File: config.mk
export PLATFORM = ihp-sg13g2
export DESIGN_NAME = mem_arbiter
export DESIGN_NICKNAME = d
export VERILOG_FILES = /design/src/rtl/mem_arbiter.sv
export SDC_FILE = /design/constraint.sdc
export NUM_CORES = 1
export LEC_CHECK = 0
export CAP_MARGIN = 20
export CORE_ASPECT_RATIO = 1.4
export CORE_MARGIN = 20
export CORE_UTILIZATION = 30
export DETAILED_ROUTE_END_ITERATION = 6
export DONT_BUFFER_PORTS = 1
export GPL_ROUTABILITY_DRIVEN = 0
export SETUP_SLACK_MARGIN = 0.5
export SLEW_MARGIN = 10
export SYNTH_ARGS = -nofsm -noshare
export SYNTH_HDL_FRONTEND = slang
export SYNTH_SLANG_ARGS = --single-unit
File: constraint.sdc
create_clock -name clock -period 1.55 [get_ports clock]
set_input_delay 0.155 -clock clock [delete_from_list [all_inputs] [get_ports clock]]
set_output_delay 0.155 -clock clock [all_outputs]
set_load 0.01 [all_outputs]
File: src/rtl/mem_arbiter.sv
// mem_arbiter -- two-client arbiter in front of one simple memory port.
//
// Two clients (c0, c1) share the downstream mem_req/mem_wr/mem_rd
// interface. Whole transactions are granted in round-robin order. The
// winning request is registered and reissued downstream one cycle later.
// Write beats are then routed from the owner, and read beats back to it,
// until len+1 beats have been counted.
//
// Optional feature: define MEM_ARB_TIMEOUT_EN to abort a write data phase
// after TIMEOUT cycles without write data. In that case the `timeout`
// output pulses for one cycle. Without the macro, `timeout` is constant 0.
//
// Handshake semantics: a request is taken when cN_req_valid & cN_req_ready.
// A read beat moves when mem_rd_valid & mem_rd_ready. A write beat moves
// whenever the owner's cN_wr_valid is high, because the downstream port
// has no write backpressure.
//
// Ports:
//   clock, reset            clock; asynchronous active-low reset
//   cN_req_*                client request channel (valid/ready/opcode/len/addr)
//   cN_wr_*                 client write data channel (valid/ready/bits)
//   cN_rd_*                 client read data channel (valid/bits/ready)
//   mem_req_*               one-cycle downstream request with latched fields
//   mem_wr_valid/bits       downstream write beat
//   mem_rd_valid/bits/ready downstream read beat
//   timeout                 one-cycle pulse on write abort
//   dbg_state               current FSM state (0 IDLE, 1 ISSUE, 2 READ, 3 WRITE)
module mem_arbiter #(
   parameter int MEM_LEN_BITS  = 8,
   parameter int MEM_ADDR_BITS = 32,
   parameter int MEM_DATA_BITS = 64,
   parameter int TIMEOUT       = 1024
) (
   input  logic                     clock,
   input  logic                     reset,
   input  logic                     c0_req_valid,
   output logic                     c0_req_ready,
   input  logic                     c0_req_opcode,
   input  logic [MEM_LEN_BITS-1:0]  c0_req_len,
   input  logic [MEM_ADDR_BITS-1:0] c0_req_addr,
   input  logic                     c0_wr_valid,
   output logic                     c0_wr_ready,
   input  logic [MEM_DATA_BITS-1:0] c0_wr_bits,
   output logic                     c0_rd_valid,
   output logic [MEM_DATA_BITS-1:0] c0_rd_bits,
   input  logic                     c0_rd_ready,
   input  logic                     c1_req_valid,
   output logic                     c1_req_ready,
   input  logic                     c1_req_opcode,
   input  logic [MEM_LEN_BITS-1:0]  c1_req_len,
   input  logic [MEM_ADDR_BITS-1:0] c1_req_addr,
   input  logic                     c1_wr_valid,
   output logic                     c1_wr_ready,
   input  logic [MEM_DATA_BITS-1:0] c1_wr_bits,
   output logic                     c1_rd_valid,
   output logic [MEM_DATA_BITS-1:0] c1_rd_bits,
   input  logic                     c1_rd_ready,
   output logic                     mem_req_valid,
   output logic                     mem_req_opcode,
   output logic [MEM_LEN_BITS-1:0]  mem_req_len,
   output logic [MEM_ADDR_BITS-1:0] mem_req_addr,
   output logic                     mem_wr_valid,
   output logic [MEM_DATA_BITS-1:0] mem_wr_bits,
   input  logic                     mem_rd_valid,
   input  logic [MEM_DATA_BITS-1:0] mem_rd_bits,
   output logic                     mem_rd_ready,
   output logic                     timeout,
   output logic [1:0]               dbg_state
);

   // A TIMEOUT below 1 would make the abort compare wrap.
   if (TIMEOUT < 1) begin : g_bad_timeout
      $error("mem_arbiter: TIMEOUT must be at least 1");
   end

   typedef enum logic [1:0] {
      ST_IDLE  = 2'd0,
      ST_ISSUE = 2'd1,
      ST_READ  = 2'd2,
      ST_WRITE = 2'd3
   } state_t;

   state_t                   state_q, state_d;
   logic                     grant_q, grant_d;
   logic                     last_q, last_d;
   logic                     op_q, op_d;
   logic [MEM_LEN_BITS-1:0]  len_q, len_d;
   logic [MEM_ADDR_BITS-1:0] addr_q, addr_d;
   logic [MEM_LEN_BITS-1:0]  beat_q, beat_d;

   logic                     winner;
   logic                     rd_ready_sel;
   logic                     wr_valid_sel;
   logic [MEM_DATA_BITS-1:0] wr_bits_sel;

`ifdef MEM_ARB_TIMEOUT_EN
   localparam logic [31:0] TMO_LAST = 32'(TIMEOUT - 1);
   logic [31:0] tmo_q, tmo_d;
`endif

   // On a tie the client that did not win last time gets the grant.
   assign winner       = (c0_req_valid & c1_req_valid) ? ~last_q : c1_req_valid;
   assign rd_ready_sel = grant_q ? c1_rd_ready : c0_rd_ready;
   assign wr_valid_sel = grant_q ? c1_wr_valid : c0_wr_valid;
   assign wr_bits_sel  = grant_q ? c1_wr_bits  : c0_wr_bits;
   assign dbg_state    = state_q;

   always_comb begin
      state_d        = state_q;
      grant_d        = grant_q;
      last_d         = last_q;
      op_d           = op_q;
      len_d          = len_q;
      addr_d         = addr_q;
      beat_d         = beat_q;
      c0_req_ready   = 1'b0;
      c1_req_ready   = 1'b0;
      c0_wr_ready    = 1'b0;
      c1_wr_ready    = 1'b0;
      c0_rd_valid    = 1'b0;
      c1_rd_valid    = 1'b0;
      c0_rd_bits     = '0;
      c1_rd_bits     = '0;
      mem_req_valid  = 1'b0;
      mem_req_opcode = 1'b0;
      mem_req_len    = '0;
      mem_req_addr   = '0;
      mem_wr_valid   = 1'b0;
      mem_wr_bits    = '0;
      mem_rd_ready   = 1'b0;
      timeout        = 1'b0;
`ifdef MEM_ARB_TIMEOUT_EN
      tmo_d          = tmo_q;
`endif
      case (state_q)
         ST_IDLE: begin
`ifdef MEM_ARB_TIMEOUT_EN
            tmo_d = '0;
`endif
            // req_ready is combinational here, so it is gated by reset
            // to keep every output low while reset is asserted.
            if (reset && (c0_req_valid || c1_req_valid)) begin
               c0_req_ready = ~winner;
               c1_req_ready = winner;
               op_d         = winner ? c1_req_opcode : c0_req_opcode;
               len_d        = winner ? c1_req_len    : c0_req_len;
               addr_d       = winner ? c1_req_addr   : c0_req_addr;
               grant_d      = winner;
               last_d       = winner;
               beat_d       = '0;
               state_d      = ST_ISSUE;
            end
         end
         ST_ISSUE: begin
            mem_req_valid  = 1'b1;
            mem_req_opcode = op_q;
            mem_req_len    = len_q;
            mem_req_addr   = addr_q;
            state_d        = op_q ? ST_WRITE : ST_READ;
         end
         ST_READ: begin
            mem_rd_ready = rd_ready_sel;
            if (grant_q) begin
               c1_rd_valid = mem_rd_valid;
               c1_rd_bits  = mem_rd_bits;
            end else begin
               c0_rd_valid = mem_rd_valid;
               c0_rd_bits  = mem_rd_bits;
            end
            if (mem_rd_valid && rd_ready_sel) begin
               if (beat_q == len_q) state_d = ST_IDLE;
               else                 beat_d  = beat_q + 1'b1;
            end
         end
         ST_WRITE: begin
            if (grant_q) c1_wr_ready = 1'b1;
            else         c0_wr_ready = 1'b1;
            mem_wr_valid = wr_valid_sel;
            mem_wr_bits  = wr_bits_sel;
            if (wr_valid_sel) begin
               if (beat_q == len_q) state_d = ST_IDLE;
               else                 beat_d  = beat_q + 1'b1;
            end
`ifdef MEM_ARB_TIMEOUT_EN
            // The counter accumulates idle cycles over the whole data
            // phase. last_q is left on the aborting client, so the other
            // client wins the next tie.
            else if (tmo_q == TMO_LAST) begin
               state_d = ST_IDLE;
               timeout = 1'b1;
            end else begin
               tmo_d = tmo_q + 32'd1;
            end
`endif
         end
         default: state_d = ST_IDLE;
      endcase
   end

   always_ff @(posedge clock or negedge reset) begin
      if (!reset) begin
         state_q <= ST_IDLE;
         grant_q <= 1'b0;
         last_q  <= 1'b1;
         op_q    <= 1'b0;
         len_q   <= '0;
         addr_q  <= '0;
         beat_q  <= '0;
      end else begin
         state_q <= state_d;
         grant_q <= grant_d;
         last_q  <= last_d;
         op_q    <= op_d;
         len_q   <= len_d;
         addr_q  <= addr_d;
         beat_q  <= beat_d;
      end
   end

`ifdef MEM_ARB_TIMEOUT_EN
   always_ff @(posedge clock or negedge reset) begin
      if (!reset) tmo_q <= '0;
      else        tmo_q <= tmo_d;
   end
`endif

endmodule

File: ihp-sg13g2_excerpts/config.mk
# Some lines of ihp-sg13g2/config.mk
# The design's config.mk overrides what is set with ?=.
export DONT_USE_CELLS += \
sg13g2_lgcp_1 \
sg13g2_sighold \
sg13g2_slgcp_1 \
sg13g2_dfrbp_2
export CORE_MARGIN ?= 17.5
export PLACE_DENSITY ?= 0.65
export MIN_ROUTING_LAYER    ?= Metal2
export MAX_ROUTING_LAYER    ?= Metal5
File: ihp-sg13g2_excerpts/tech.lef
# Some lines of ihp-sg13g2/lef/sg13g2_tech.lef
LAYER Metal2
  TYPE ROUTING ;
  DIRECTION VERTICAL ;
  PITCH 0.48 ;
  WIDTH 0.20 ;
END Metal2
LAYER Metal3
  TYPE ROUTING ;
  DIRECTION HORIZONTAL ;
  PITCH 0.42 ;
  WIDTH 0.20 ;
END Metal3
LAYER Metal4
  TYPE ROUTING ;
  DIRECTION VERTICAL ;
  PITCH 0.48 ;
  WIDTH 0.20 ;
END Metal4
LAYER Metal5
  TYPE ROUTING ;
  DIRECTION HORIZONTAL ;
  PITCH 0.42 ;
  WIDTH 0.20 ;
END Metal5
# Some lines of ihp-sg13g2/lef/sg13g2_stdcell.lef
SITE CoreSite
  CLASS CORE ;
  SIZE 0.48 BY 3.78 ;
END CoreSite
File: ihp-sg13g2_excerpts/setRC.tcl
# Some lines of ihp-sg13g2/setRC.tcl
# Resistance in kohm and capacitance in pF, per um of wire. Final timing uses extracted values instead.
set_layer_rc -layer Metal2 -resistance 2.53519E-03 -capacitance 1.69121E-04
set_layer_rc -layer Metal3 -resistance 1.54329E-03 -capacitance 1.82832E-04
set_layer_rc -layer Metal4 -resistance 6.31424E-04 -capacitance 1.66454E-04
set_layer_rc -layer Metal5 -resistance 6.84051E-04 -capacitance 8.57431E-05
set_wire_rc -signal -resistance 2.07259E-03 -capacitance 1.73072E-04
set_wire_rc -clock -resistance 2.48603E-03 -capacitance 1.44812E-04
File: ihp-sg13g2_excerpts/cells.lib
/* Excerpt of the cell library that the flow read, with its values unchanged. Cells: for some kinds
   of gate, the type with the most total area after synthesis of the first run. Some cells of the
   worst setup path after layout of the first run are included. Some of that path's arcs have their
   delay table, with only the index points near the path's slews and loads. Further tables are
   examples, with their first few index points only. Other cells, attributes and tables are omitted.
   */
/* ihp-sg13g2/lib/sg13g2_stdcell_typ_1p20V_25C.lib */
library (sg13g2_stdcell_typ_1p20V_25C) {
  delay_model : table_lookup;
  capacitive_load_unit (1,pf);
  leakage_power_unit : "1pW";
  time_unit : "1ns";
  voltage_unit : "1V";
  nom_temperature : 25;
  nom_voltage : 1.2;
  operating_conditions (sg13g2_stdcell_typ_1p20V_25C) {
    process : 1;
    temperature : 25;
    voltage : 1.2;
  }
  power_lut_template (POWER_7x7ds1) {
    variable_1 : input_transition_time;
    variable_2 : total_output_net_capacitance;
  }
  lu_table_template (TIMING_DELAY_7x7ds1) {
    variable_1 : input_net_transition;
    variable_2 : total_output_net_capacitance;
  }
  power_lut_template (passive_POWER_7x1ds1) {
    variable_1 : input_transition_time;
  }
  cell (sg13g2_a22oi_1) {
    area : 10.8486;
    cell_leakage_power : 138.865;
    pin (Y) {
      direction : "output";
      function : "!((A1*A2)+(B1*B2))";
      max_capacitance : 0.3;
    }
    pin (A1) {
      direction : "input";
      capacitance : 0.00310361;
    }
    pin (A2) {
      direction : "input";
      capacitance : 0.00309569;
    }
    pin (B1) {
      direction : "input";
      capacitance : 0.00303787;
    }
    pin (B2) {
      direction : "input";
      capacitance : 0.00301539;
    }
  }
  cell (sg13g2_and2_1) {
    area : 9.072;
    cell_leakage_power : 137.61;
    pin (X) {
      direction : "output";
      function : "(A*B)";
      max_capacitance : 0.3;
      internal_power () {
        related_pin : "B";
        rise_power (POWER_7x7ds1) {
          index_1 ("0.0186, 0.0966");
          index_2 ("0.001, 0.0234");
          values ( \
            "0.00794628, 0.00835555", \
            "0.00769558, 0.00806195" \
          );
        }
      }
    }
    pin (A) {
      direction : "input";
      capacitance : 0.00254256;
    }
    pin (B) {
      direction : "input";
      capacitance : 0.00253612;
    }
  }
  cell (sg13g2_and2_2) {
    area : 10.8864;
    pin (X) {
      direction : "output";
      function : "(A*B)";
      max_capacitance : 0.6;
      timing () {
        related_pin : "A";
        timing_sense : positive_unate;
        timing_type : combinational;
        cell_rise (TIMING_DELAY_7x7ds1) {
          index_1 ("0.0186, 0.0966");
          index_2 ("0.001, 0.0468");
          values ( \
            "0.0820807, 0.159907", \
            "0.118442, 0.19711" \
          );
        }
      }
    }
    pin (A) {
      direction : "input";
      capacitance : 0.00253864;
    }
    pin (B) {
      direction : "input";
      capacitance : 0.00255322;
    }
  }
  cell (sg13g2_buf_2) {
    area : 9.072;
    pin (X) {
      direction : "output";
      function : "A";
      max_capacitance : 0.6;
      timing () {
        related_pin : "A";
        timing_sense : positive_unate;
        timing_type : combinational;
        cell_rise (TIMING_DELAY_7x7ds1) {
          index_1 ("0.0186, 0.0966");
          index_2 ("0.001, 0.0468");
          values ( \
            "0.0560683, 0.126202", \
            "0.0935084, 0.164723" \
          );
        }
      }
    }
    pin (A) {
      direction : "input";
      capacitance : 0.00261926;
    }
  }
  cell (sg13g2_buf_4) {
    area : 14.5152;
    pin (X) {
      direction : "output";
      function : "A";
      max_capacitance : 1.2;
      timing () {
        related_pin : "A";
        timing_sense : positive_unate;
        timing_type : combinational;
        cell_rise (TIMING_DELAY_7x7ds1) {
          index_1 ("0.0186, 0.0966, 0.174");
          index_2 ("0.001, 0.0936");
          values ( \
            "0.0708627, 0.146472", \
            "0.112562, 0.189354", \
            "0.142069, 0.221334" \
          );
        }
      }
    }
    pin (A) {
      direction : "input";
      capacitance : 0.00370215;
    }
  }
  cell (sg13g2_buf_8) {
    area : 23.5872;
    pin (X) {
      direction : "output";
      function : "A";
      max_capacitance : 2.4;
      timing () {
        related_pin : "A";
        timing_sense : positive_unate;
        timing_type : combinational;
        cell_rise (TIMING_DELAY_7x7ds1) {
          index_1 ("0.0186, 0.0966");
          index_2 ("0.001, 0.1872");
          values ( \
            "0.0558704, 0.128711", \
            "0.0936785, 0.167695" \
          );
        }
      }
    }
    pin (A) {
      direction : "input";
      capacitance : 0.00856578;
    }
  }
  cell (sg13g2_dfrbpq_1) {
    area : 48.9888;
    cell_leakage_power : 510.516;
    pin (Q) {
      direction : "output";
      function : "IQ";
      max_capacitance : 0.3;
    }
    pin (CLK) {
      direction : "input";
      capacitance : 0.00276968;
      internal_power () {
        rise_power (passive_POWER_7x1ds1) {
          index_1 ("0.0186, 0.0966, 0.174");
          values ( \
            "0.0110468, 0.0106605, 0.0106869" \
          );
        }
      }
    }
    pin (D) {
      direction : "input";
      capacitance : 0.00141962;
    }
    pin (RESET_B) {
      direction : "input";
      capacitance : 0.00508666;
    }
    ff (IQ,IQN) {
      clear : "RESET_B'";
      clocked_on : "CLK";
      next_state : "D";
    }
  }
  cell (sg13g2_dfrbpq_2) {
    area : 50.8032;
    pin (Q) {
      direction : "output";
      function : "IQ";
      max_capacitance : 0.6;
      timing () {
        related_pin : "CLK";
        timing_sense : non_unate;
        timing_type : rising_edge;
        cell_rise (TIMING_DELAY_7x7ds1) {
          index_1 ("0.0186, 0.0966");
          index_2 ("0.001, 0.0468");
          values ( \
            "0.167479, 0.239245", \
            "0.205028, 0.276785" \
          );
        }
      }
    }
    pin (CLK) {
      direction : "input";
      capacitance : 0.00277906;
    }
    pin (D) {
      direction : "input";
      capacitance : 0.00142328;
    }
    pin (RESET_B) {
      direction : "input";
      capacitance : 0.00513072;
    }
    ff (IQ,IQN) {
      clear : "RESET_B'";
      clocked_on : "CLK";
      next_state : "D";
    }
  }
  cell (sg13g2_nor2b_2) {
    area : 12.7008;
    pin (Y) {
      direction : "output";
      function : "!(A+!B_N)";
      max_capacitance : 0.6;
      timing () {
        related_pin : "B_N";
        timing_sense : positive_unate;
        timing_type : combinational;
        cell_rise (TIMING_DELAY_7x7ds1) {
          index_1 ("0.0186, 0.0966, 0.174");
          index_2 ("0.001, 0.0468");
          values ( \
            "0.0785573, 0.213982", \
            "0.116584, 0.252127", \
            "0.14183, 0.278166" \
          );
        }
      }
    }
    pin (A) {
      direction : "input";
      capacitance : 0.00567165;
    }
    pin (B_N) {
      direction : "input";
      capacitance : 0.00268047;
    }
  }
}
# The excerpt's cells in the synthesized netlist of the first run

Instances and area:

| library cell     | number | total area (µm²) |
|---|---|---|
| dfrbpq_1         | 53     | 2596.4 |
| and2_1           | 220    | 1995.8 |
| a22oi_1          | 70     | 759.4 |
| buf_2            | 22     | 199.6 |
| buf_8            | 4      | 94.3 |
| buf_4            | 2      | 29.0 |
| nor2b_2          | 1      | 12.7 |
| other types (19) | 295    | 2398.6 |
| total            | 667    | 8085.9 |

# Slew, load and delay along the final worst setup path of the first run

Extracted parasitics: loads include the wires, and delays are computed at the effective capacitance, not at the whole load.

Path type: flip-flop to output port
Clock arrival at the launching flip-flop: 0.1754 ns

Arcs:

| library cell | timing arc | edge in and out | wire delay to the input (ns) | slew at the input (ns) | fanout | load (pF) | arc delay (ns) |
|---|---|---|---|---|---|---|---|
| dfrbpq_2     | CLK to Q   | rise to rise    | 0.0000                       | 0.0315                 | 2      | 0.0070    | 0.1831 |
| nor2b_2      | B_N to Y   | rise to rise    | 0.0001                       | 0.0296                 | 2      | 0.0070    | 0.1016 |
| buf_2        | A to X     | rise to rise    | 0.0000                       | 0.0489                 | 1      | 0.0101    | 0.0846 |
| buf_8        | A to X     | rise to rise    | 0.0001                       | 0.0327                 | 3      | 0.0233    | 0.0713 |
| and2_2       | A to X     | rise to rise    | 0.0008                       | 0.0252                 | 2      | 0.0094    | 0.0993 |
| buf_2        | A to X     | rise to rise    | 0.0001                       | 0.0372                 | 2      | 0.0182    | 0.0913 |
| buf_8        | A to X     | rise to rise    | 0.0004                       | 0.0476                 | 8      | 0.0430    | 0.0862 |
| buf_4        | A to X     | rise to rise    | 0.0008                       | 0.0346                 | 8      | 0.0327    | 0.1052 |
| and2_2       | A to X     | rise to rise    | 0.0001                       | 0.0481                 | 1      | 0.0273    | 0.1402 |

Arrival: 1.1416 ns
Required time: 1.3950 ns
Path slack: 0.2534 ns

==> results of run 1 <==
-- cell families after synthesis --
| family | count (synthesis) | synth area share (%) |
|---|---|---|
| xor+xnor | 8 | 1.44 |
| mux | 6 | 1.37 |
| simple gates | 301 | 33.1 |
| other cells | 1 | 0.0898 |
| buf+inv | 133 | 11.8 |
| flops | 53 | 32.1 |
| compound gates | 165 | 20.1 |
-- cells in the final DEF, fill, tap and decap left out, types with 4 or more instances in the layout --
cell type / n
o21ai_1: 49
nor2_2: 4
and2_1: 50
a21oi_1: 43
a22oi_1: 70
nor4_1: 4
xor2_1: 8
dfrbpq_1: 51
buf_8: 57
inv_2: 60
buf_1: 32
buf_16: 23
buf_4: 8
mux2_1: 4
nand2_1: 50
and2_2: 170
inv_1: 14
buf_2: 29
-- metal layers --
layer | track usage (%) | vias to the layer above | share of wire [%]
Metal3 | 15.0 | 272 | 47
Metal1 | - | 2380 | -
Metal5 | 0.180 | - | 0.46
Metal2 | 22.4 | 2425 | 45
Metal4 | 2.43 | 16 | 8.0
-- power by group through the flow --
stage	Clock, mW	Sequential [mW]	Combinational (mW)
after CTS	0.837	2.01	1.06
after floorplan	0	2.01	0.604
after global routing	0.888	2.02	1.28
after detailed placement	0	2.03	0.774
final	0.814	2.02	1.20
after global placement	0	2.03	0.764
-- critical path: cells and delay by family (launching register included) --
| kind | cells | cell delay (ps) |
|---|---|---|
| flops | 1 | 180 |
| buf+inv | 5 | 440 |
| simple gates | 3 | 340 |
-- cell usage after synthesis (all sizes together) --
master / n
inv: 72
buf: 61
nor2: 7
nand2: 53
dfrbpq: 53
a22oi: 70
nand4: 1
tielo: 1
a21o: 2
nand3: 3
a21oi: 44
nand2b: 3
o21ai: 49
xor2: 8
and3: 2
mux2: 6
nor2b: 6
and2: 220
nor4: 6
-- through the flow --
stage / power [mW] / std cells / utilization (%) / hold slack, ps / cell area, um^2
4_1_cts: 3.91 / 740 / 37.8 / 84.0 / 9880
3_3_place_gp: 2.79 / 703 / 31.9 / 271 / 8340
3_5_place_dp: 2.80 / 704 / 31.9 / 276 / 8340
5_1_grt: 4.19 / 758 / 42.2 / 85.3 / 11000
2_1_floorplan: 2.62 / 667 / - / 252 / 8090
6_report: 4.03 / 758 / 42.2 / 77.9 / 11000
-- path summary, 6_finish.rpt --
| kind | endpoint | cells after the start | slack (ps) | from |
|---|---|---|---|---|
| worst max-delay path | c1_rd_bits[21] | 8 | 250 | dbg_state[1] |
| worst min-delay path | addr_q[19] | 0 | 80 | reset |
| worst max register to register | beat_q[4] | 10 | 300 | dbg_state[0] |
| worst min register to register | addr_q[24] | 2 | 280 | addr_q[24] |
| max in group asynchronous | addr_q[13] | 0 | 1420 | reset |
| min in group clock | addr_q[24] | 2 | 120 | c0_req_addr[24] |
-- flip-flops by register name (all words and copies together), names as in the netlist --
| register | count |
|---|---|
| grant_q | 1 |
| addr_q | 32 |
| last_q | 1 |
| beat_q | 8 |
| op_q | 1 |
| dbg_state | 2 |
| len_q | 8 |
-- layout make-up --
type	count	area (um^2)
Fill cell	1580	15100
Multi-Input combinational cell	480	4880
Timing Repair Buffer	136	2760
Sequential cell	53	2600
Inverter	72	506
Clock buffer	13	241
Clock inverter	3	16.3
Tie cell	1	7.26
-- repair_timing --
item / CTS / global route
setup endpoints to repair: 294 / 294
gates resized for setup: 258 / 193
setup buffers: 20 / 18
pin swaps: 77 / 90
==> metrics.txt, run 1 <==
Setup Skew=3.78 ps; Initial DRT Pass Iterations=5; CTS sink count=53; Slowest-stage cell, CP=dfrbpq_2; Root Buffer Master=buf_8; Fin Setup TNS=0 ps; Leak Pwr=about 1100 nW; first-pass GRT wire length=around 44 mm; max incr delay on CP=roughly 180 ps; clock share of power=between 20 and 25%; area delta synth->final=36.2%; Final Max Slew Viols=0; row count=50; total gr overflow=0; Slew HR=just over 90%; post-synth top area cell=dfrbpq_1; status=finished clean; Worst-Skew Late Latency=180 ps; Tightest Pin Transition=about 180 ps; nets=between 1000 and 1500; Tapcell Cnt=0; Logic pwr share=between 20% and 30%; htree depth=3; cell area after synthesis=8090 um^2; DR DRC count=0; Flop pwr share=between 50% and 60%; Max clock buf depth=2; post-route antenna net violation count=0; Antenna diodes=0; maximum vdd drop=2.43 mV; Seq cells post-synth=53; Setup WS post-layout=between 200 and 300 ps; CP Class=flop to primary output; Reg clk slew, reported paths=30 ps; routed length on Metal2=between 15 and 20 mm; Final Hold Viols=0; switching part of the total=23.9%; IO Pins=528; Ys Warns=1; Worst EP arrival=about 1100 ps; final worst-path cycle share=83.7%; CTS tree=built; WL Metal4=2.79 mm; initial antenna violation count=0; DR iter-0 viols=about 500; crit path time final=between 1000 and 1500 ps; initial core utilization=a little under a third; Power Internal=between 3 and 4 mW; Post-CTS Hold Buffers=0; post-DP HPWL=between 20 and 30 mm; gr usage total=under 10%; post-synthesis net count=950; via count=5093; Post-Syn Area per Cell=~12 um^2; pins over their fanout limit=0; total CTS buffers=9; RSZ-0062 raised after global routing=true; Final setup viols=0; Synth top area share=32.1%; Max Fclk=slightly below 0.8 GHz; Switch Pwr=0.965 mW; Max-Cap Viols=0; critical path launch point type=flop; CP cell instances=nor2b_2, buf_2, buf_8, and2_2, buf_2, buf_8, buf_4, and2_2; dpl ws=-31.4 ps; pin count of the biggest net entering global routing=55; WP data required=about 1400 ps; top post-synthesis cells by area=dfrbpq_1 32%, and2_1 25%, a22oi_1 9.4%; CP max FO=8; Metal3 wire len=approximately 16 mm; share of cells above drive strength 1=48.5%; worst min path class=primary input to asynchronous set/reset pin; die area=~42000 um^2; core area=between 20000 and 30000 um^2; vias per std cell=around 6.7; register area share after synthesis=between 30% and 40%; Cells after Synth=667; WL/cell=between 40 and 50 um; PwrDens=roughly 370 nW/um^2; vias in the first global route=around 4700; crit end category=primary output; Die Ht=between 200 and 250 um; Port Buffer Count=0; final WL=between 30 and 40 mm; Yosys cell types=26; Die W=179 um
Power figures use the tool's default switching activity.
==> run 2, diff against run 1 <==
clock period = 1.22 ns   (was 1.55 ns; I/O delays follow)
==> metrics.txt, run 2 (same netlist as run 1, synthesis figures left out) <==
status=complete, but fails checks; failing checks=negative setup slack; total CTS buffers=9 (unchanged); Reg clk slew, reported paths=30 ps (about the same); fillers=1605 (+1.6%); die area=41900 um^2 (unchanged); crit path time final=1220 ps; total gr overflow=0 (unchanged); Antenna diodes=0 (unchanged); CTS tree=built; Final Hold Viols=0 (unchanged); vias per std cell=6.57 (-2.3%); WP data required=1100 ps (-290 ps); worst reg2reg path endpoint=addr_q[10]; Final setup viols=4 (+4); switching part of the total=24.3% (+0.37 points); Initial DRT Pass Iterations=4 (-1); WL/cell=45.2 um (-1.2%); Max Fclk=between 0.8 and 0.9 GHz; Post-CTS Hold Buffers=0 (unchanged); initial antenna violation count=0 (unchanged); gr usage total=10.1% (+0.37 points); crit path capture=c0_rd_bits[44]; maximum vdd drop=12.3 mV (+410%); Worst EP arrival=1100 ps (-40 ps); Worst R2R Path Depth=10 (unchanged); max reg flops=32 (unchanged); total power=5.10 mW (+27%); clock share of power=20.4% (+0.2 points); Critical Path Source=dbg_state[1]; register-to-register setup slack=60 ps (-240 ps); core area=26100 um^2 (unchanged); top flop regs=addr_q x32, beat_q x8, len_q x8; Multi-input gate area=4870 um^2 (-0.33%); DR DRC count=0 (unchanged); Power Internal=3.86 mW (+26%); pins over their fanout limit=0 (unchanged); pin count of the biggest net entering global routing=55 (unchanged); Tapcell Cnt=0 (unchanged); final worst-path cycle share=100%; DR iter-0 viols=488 (-3.2%); Max clock buf depth=2 (unchanged); CTS sink count=53 (unchanged); Leak Pwr=1060 nW (+0.55%); CP Class=flop to primary output; Die W=179 um (unchanged); Critical R2R Launch=dbg_state[0]; worst min path class=primary input to asynchronous set/reset pin; dpl ws=-197 ps (-166 ps); Biggest register=addr_q; WHS=41.8 ps (-36.1 ps); area delta synth->final=33.1%; RSZ-0062 raised after global routing=true; first-pass GRT wire length=44.9 mm (+2.8%); Slew HR=91.8% (-1.0 points); via count=5023 (-1.4%); Tightest Pin Transition=205 ps (+25.4 ps); most frequent cells in the layout=157 x and2_2, 70 x a22oi_1, 64 x inv_2, 63 x and2_1, 51 x nand2_1; Flop pwr share=50.5% (+0.5 points); Die Ht=234 um (unchanged); final WL=34.6 mm (-0.28%); share of cells above drive strength 1=46.4% (-2.1 points); Port Buffer Count=0 (unchanged); Worst-Skew Late Latency=180 ps (about the same); Storage cell area=2610 um^2 (+0.42%); post-route insts no fill=765 (+0.92%); Root Buffer Master=buf_8; Logic pwr share=29.2% (-0.6 points); htree depth=3 (unchanged); Setup Skew=5.30 ps (+1.52 ps); post-route antenna net violation count=0 (unchanged); post-DP HPWL=28.9 mm (-0.46%); Setup WS post-layout=-4.14 ps (-258 ps); PwrDens=474 nW/um^2 (+29%); CP max FO=8 (unchanged); # placed instances=709 (+0.71%); Switch Pwr=1.24 mW (+29%); crit end category=primary output; row count=50 (unchanged); Final Max Slew Viols=0 (unchanged); IO Pins=528 (unchanged); critical path launch point type=flop; commonest non-fill, non-tap cell in the layout=and2_2; nets=1043 (+0.68%); Max-Cap Viols=0 (unchanged); vias in the first global route=4824 (+2.9%); initial core utilization=31.0% (unchanged)
## run 2: stage by stage
step                      area (um^2)  utilization [%]  setup TNS, ps
after floorplan                  8760                -              0
final                           10800             41.2          -7.42
after global placement           8590             32.9              0
after global routing            10800             41.2          -6010
after CTS                       10500             40.3           -148
after detailed placement         8610             32.9          -1770
## run 2: timing repair
| item | CTS | global route |
|---|---|---|
| pin swaps | 84 | 36 |
| resized for setup | 338 | 35 |
| setup endpoints to repair | 296 | 296 |
| gates cloned | 0 | 0 |
| setup buffers | 32 | 8 |
## run 2: critical path, stage by stage, from the launching register on
cell and delay (ps):
dfrbpq_2 190, nor2b_2 100, nor2b_2 150, buf_8 100, buf_16 70, buf_16 60
buf_16 60, buf_16 60, and2_2 110
## run 2: worst min-delay path by stage
stage               start         to  slack, ps  cells after the start
global placement    reset  addr_q[1]        240                      0
floorplan           reset  addr_q[0]        220                      0
detailed placement  reset  addr_q[1]        240                      0
CTS                 reset  addr_q[1]         40                      0
global route        reset  addr_q[1]         30                      0
finish              reset  addr_q[1]         40                      0
## run 2: power by group through the flow
| stage | registers (mW) | logic, mW | clock network [mW] |
|---|---|---|---|
| global placement | 2.59 | 1.02 | 0 |
| finish | 2.58 | 1.49 | 1.04 |
| global route | 2.59 | 1.58 | 1.12 |
| detailed placement | 2.60 | 1.03 | 0 |
| floorplan | 2.57 | 0.855 | 0 |
| CTS | 2.57 | 1.43 | 1.06 |
## run 2: metal layers
layer	vias up	global-route usage, %	wire length [um]
Metal1	2380	-	-
Metal2	2411	22.6	15200
Metal3	204	16.1	16500
Metal4	28	2.26	2490
Metal5	-	0.453	400
## run 2: final cells by class
type                       count  area share (%)
clock buffer                  13            2.24
inverter                      72            4.72
tie                            1          0.0674
clock inverter                 3           0.152
multi-input combinational    480            45.2
timing repair buffer         143            23.4
sequential                    53            24.3
==> run 3, diff against run 2 <==
SKIP_LAST_GASP = 1   (was not set)
==> metrics.txt, run 3 (same netlist as run 1, synthesis figures left out) <==
critical path launch point type=flop; via count=4975 (-0.96%); post-route antenna net violation count=0 (unchanged); Final Max Slew Viols=0 (unchanged); CP cell instances=nor2b_2, nor2b_2, buf_8, buf_16, buf_16, buf_16, buf_16, and2_2; gr usage total=10.0% (-0.12 points); vias per std cell=6.52 (-0.70%); IO Pins=528 (unchanged); Levels on crit path=8 (unchanged); Post-CTS Hold Buffers=0 (unchanged); Multi-input gate area=4850 um^2 (-0.30%); Root Buffer Master=buf_8; Biggest register=addr_q; Tapcell Cnt=0 (unchanged); DR DRC count=0 (unchanged); Die Ht=234 um (unchanged); CP delay by family, top=simple AND/OR/NAND/NOR gates; total gr overflow=0 (unchanged); pin count of the biggest net entering global routing=55 (unchanged); top flop regs=addr_q x32, beat_q x8, len_q x8; first-pass GRT wire length=44.5 mm (-1.0%); Leak Pwr=1070 nW (+0.25%); core area=26100 um^2 (unchanged); CP Class=flop to primary output; fillers=1622 (+1.1%); max incr delay on CP=190 ps (about the same); Die W=179 um (unchanged); die area=41900 um^2 (unchanged); htree depth=3 (unchanged); share of cells above drive strength 1=45.6% (-0.80 points); WL/cell=45.0 um (-0.55%); Storage cell area=2610 um^2 (unchanged); worst min path class=primary input to asynchronous set/reset pin; Final setup viols=5 (+1); initial core utilization=31.0% (unchanged); final WL=34.3 mm (-0.81%); Port Buffer Count=0 (unchanged); Final Hold Viols=0 (unchanged); Initial DRT Pass Iterations=4 (unchanged); crit path time final=1220 ps (-0.389 ps); maximum vdd drop=12.4 mV (+0.62%); status=complete, but fails checks; failing checks=negative setup slack; Slowest-stage cell, CP=dfrbpq_2; Worst R2R Path Depth=10 (unchanged); Max-Cap Viols=0 (unchanged); CTS tree=built; row count=50 (unchanged); nets=1041 (-0.19%); Buf+Inv Stages, Crit Path=5 (unchanged); Setup WS post-layout=-3.75 ps (+0.389 ps); Reg clk slew, reported paths=30 ps (about the same); crit end category=primary output; Slew HR=92.0% (+0.13 points); Max clock buf depth=2 (unchanged); dpl ws=-197 ps (unchanged); PwrDens=474 nW/um^2 (about the same); max reg flops=32 (unchanged); post-DP HPWL=28.9 mm (unchanged); CTS sink count=53 (unchanged); final worst-path cycle share=100% (about the same); Setup Skew=5.07 ps (-0.229 ps); total CTS buffers=9 (unchanged); DR iter-0 viols=451 (-7.6%); vias in the first global route=4792 (-0.66%); commonest non-fill, non-tap cell in the layout=and2_2; Max Fclk=0.817 GHz (about the same); CP max FO=8 (unchanged); Worst EP arrival=1100 ps (about the same); Antenna diodes=0 (unchanged); initial antenna violation count=0 (unchanged); Final Util=40.8% (-0.43 points); WP data required=1100 ps (about the same); most frequent cells in the layout=151 x and2_2, 70 x a22oi_1, 69 x and2_1, 64 x inv_2, 53 x buf_8; area delta synth->final=31.7%; Worst-Skew Late Latency=180 ps (about the same); most used cell, CP=buf_16; RSZ-0062 raised after global routing=true; Tightest Pin Transition=202 ps (-3.32 ps); pins over their fanout limit=0 (unchanged)
[run 3: final cells by class]
| cell class | instances | share of cell area, % |
|---|---|---|
| inverters | 72 | 4.77 |
| flip-flops and latches | 53 | 24.5 |
| multi-input cells | 480 | 45.6 |
| repair buffers | 141 | 22.7 |
| tie cells | 1 | 0.0681 |
| clock inverters | 3 | 0.153 |
| clock buffers | 13 | 2.26 |
[run 3: per-stage QoR]
stage	area, um^2	power [mW]	hold WS (ps)	std cells	setup TNS, ps
2_1_floorplan	8760	3.43	219	667	0
3_3_place_gp	8590	3.61	244	707	0
3_5_place_dp	8610	3.63	245	709	-1770
4_1_cts	10300	5.00	44.8	757	-250
5_1_grt	10700	5.25	32.9	763	-5780
6_report	10700	5.05	41.4	763	-11.1
[run 3: repair_timing]
action / 4_1_cts / 5_1_grt
setup buffers: 32 / 6
pin swaps: 77 / 44
setup endpoints to repair: 296 / 296
cloned: 0 / 0
gates resized for setup: 302 / 61
endpoints found under the hold margin: 0 / 0
[run 3: power breakdown]
| part | total [mW] | switching [mW] | internal [mW] |
|---|---|---|---|
| Combinational | 1.44 | 0.699 | 0.741 |
| Clock | 1.03 | 0.446 | 0.587 |
| Sequential | 2.58 | 0.0823 | 2.49 |
| Total | 5.05 | 1.23 | 3.82 |
[run 3: routing by layer]
metal | GRT usage (%) | up-vias | routed length [um]
Metal1 | - | 2377 | -
Metal4 | 2.09 | 28 | 2390
Metal5 | 0.402 | - | 393
Metal2 | 22.3 | 2357 | 15100
Metal3 | 16.1 | 213 | 16500
[run 3: path summary, 6_finish.rpt]
kind | start | end | slack [ps]
worst max register to register | dbg_state[1] | addr_q[22] | 80
worst min register to register | addr_q[26] | addr_q[26] | 280
worst min-delay path | reset | addr_q[1] | 40
min in group clock | c0_req_addr[25] | addr_q[25] | 80
worst max-delay path | dbg_state[1] | c0_rd_bits[56] | -4
max in group asynchronous | reset | addr_q[26] | 1130
[run 3: worst register-to-register path, delay by kind of cell (launching register included)]
| family | cells | stage delay (ps) |
|---|---|---|
| DFF | 1 | 190 |
| buffers and inverters | 7 | 590 |
| and+or+nand+nor | 2 | 160 |
| AOI/OAI and AO/OA | 1 | 90 |
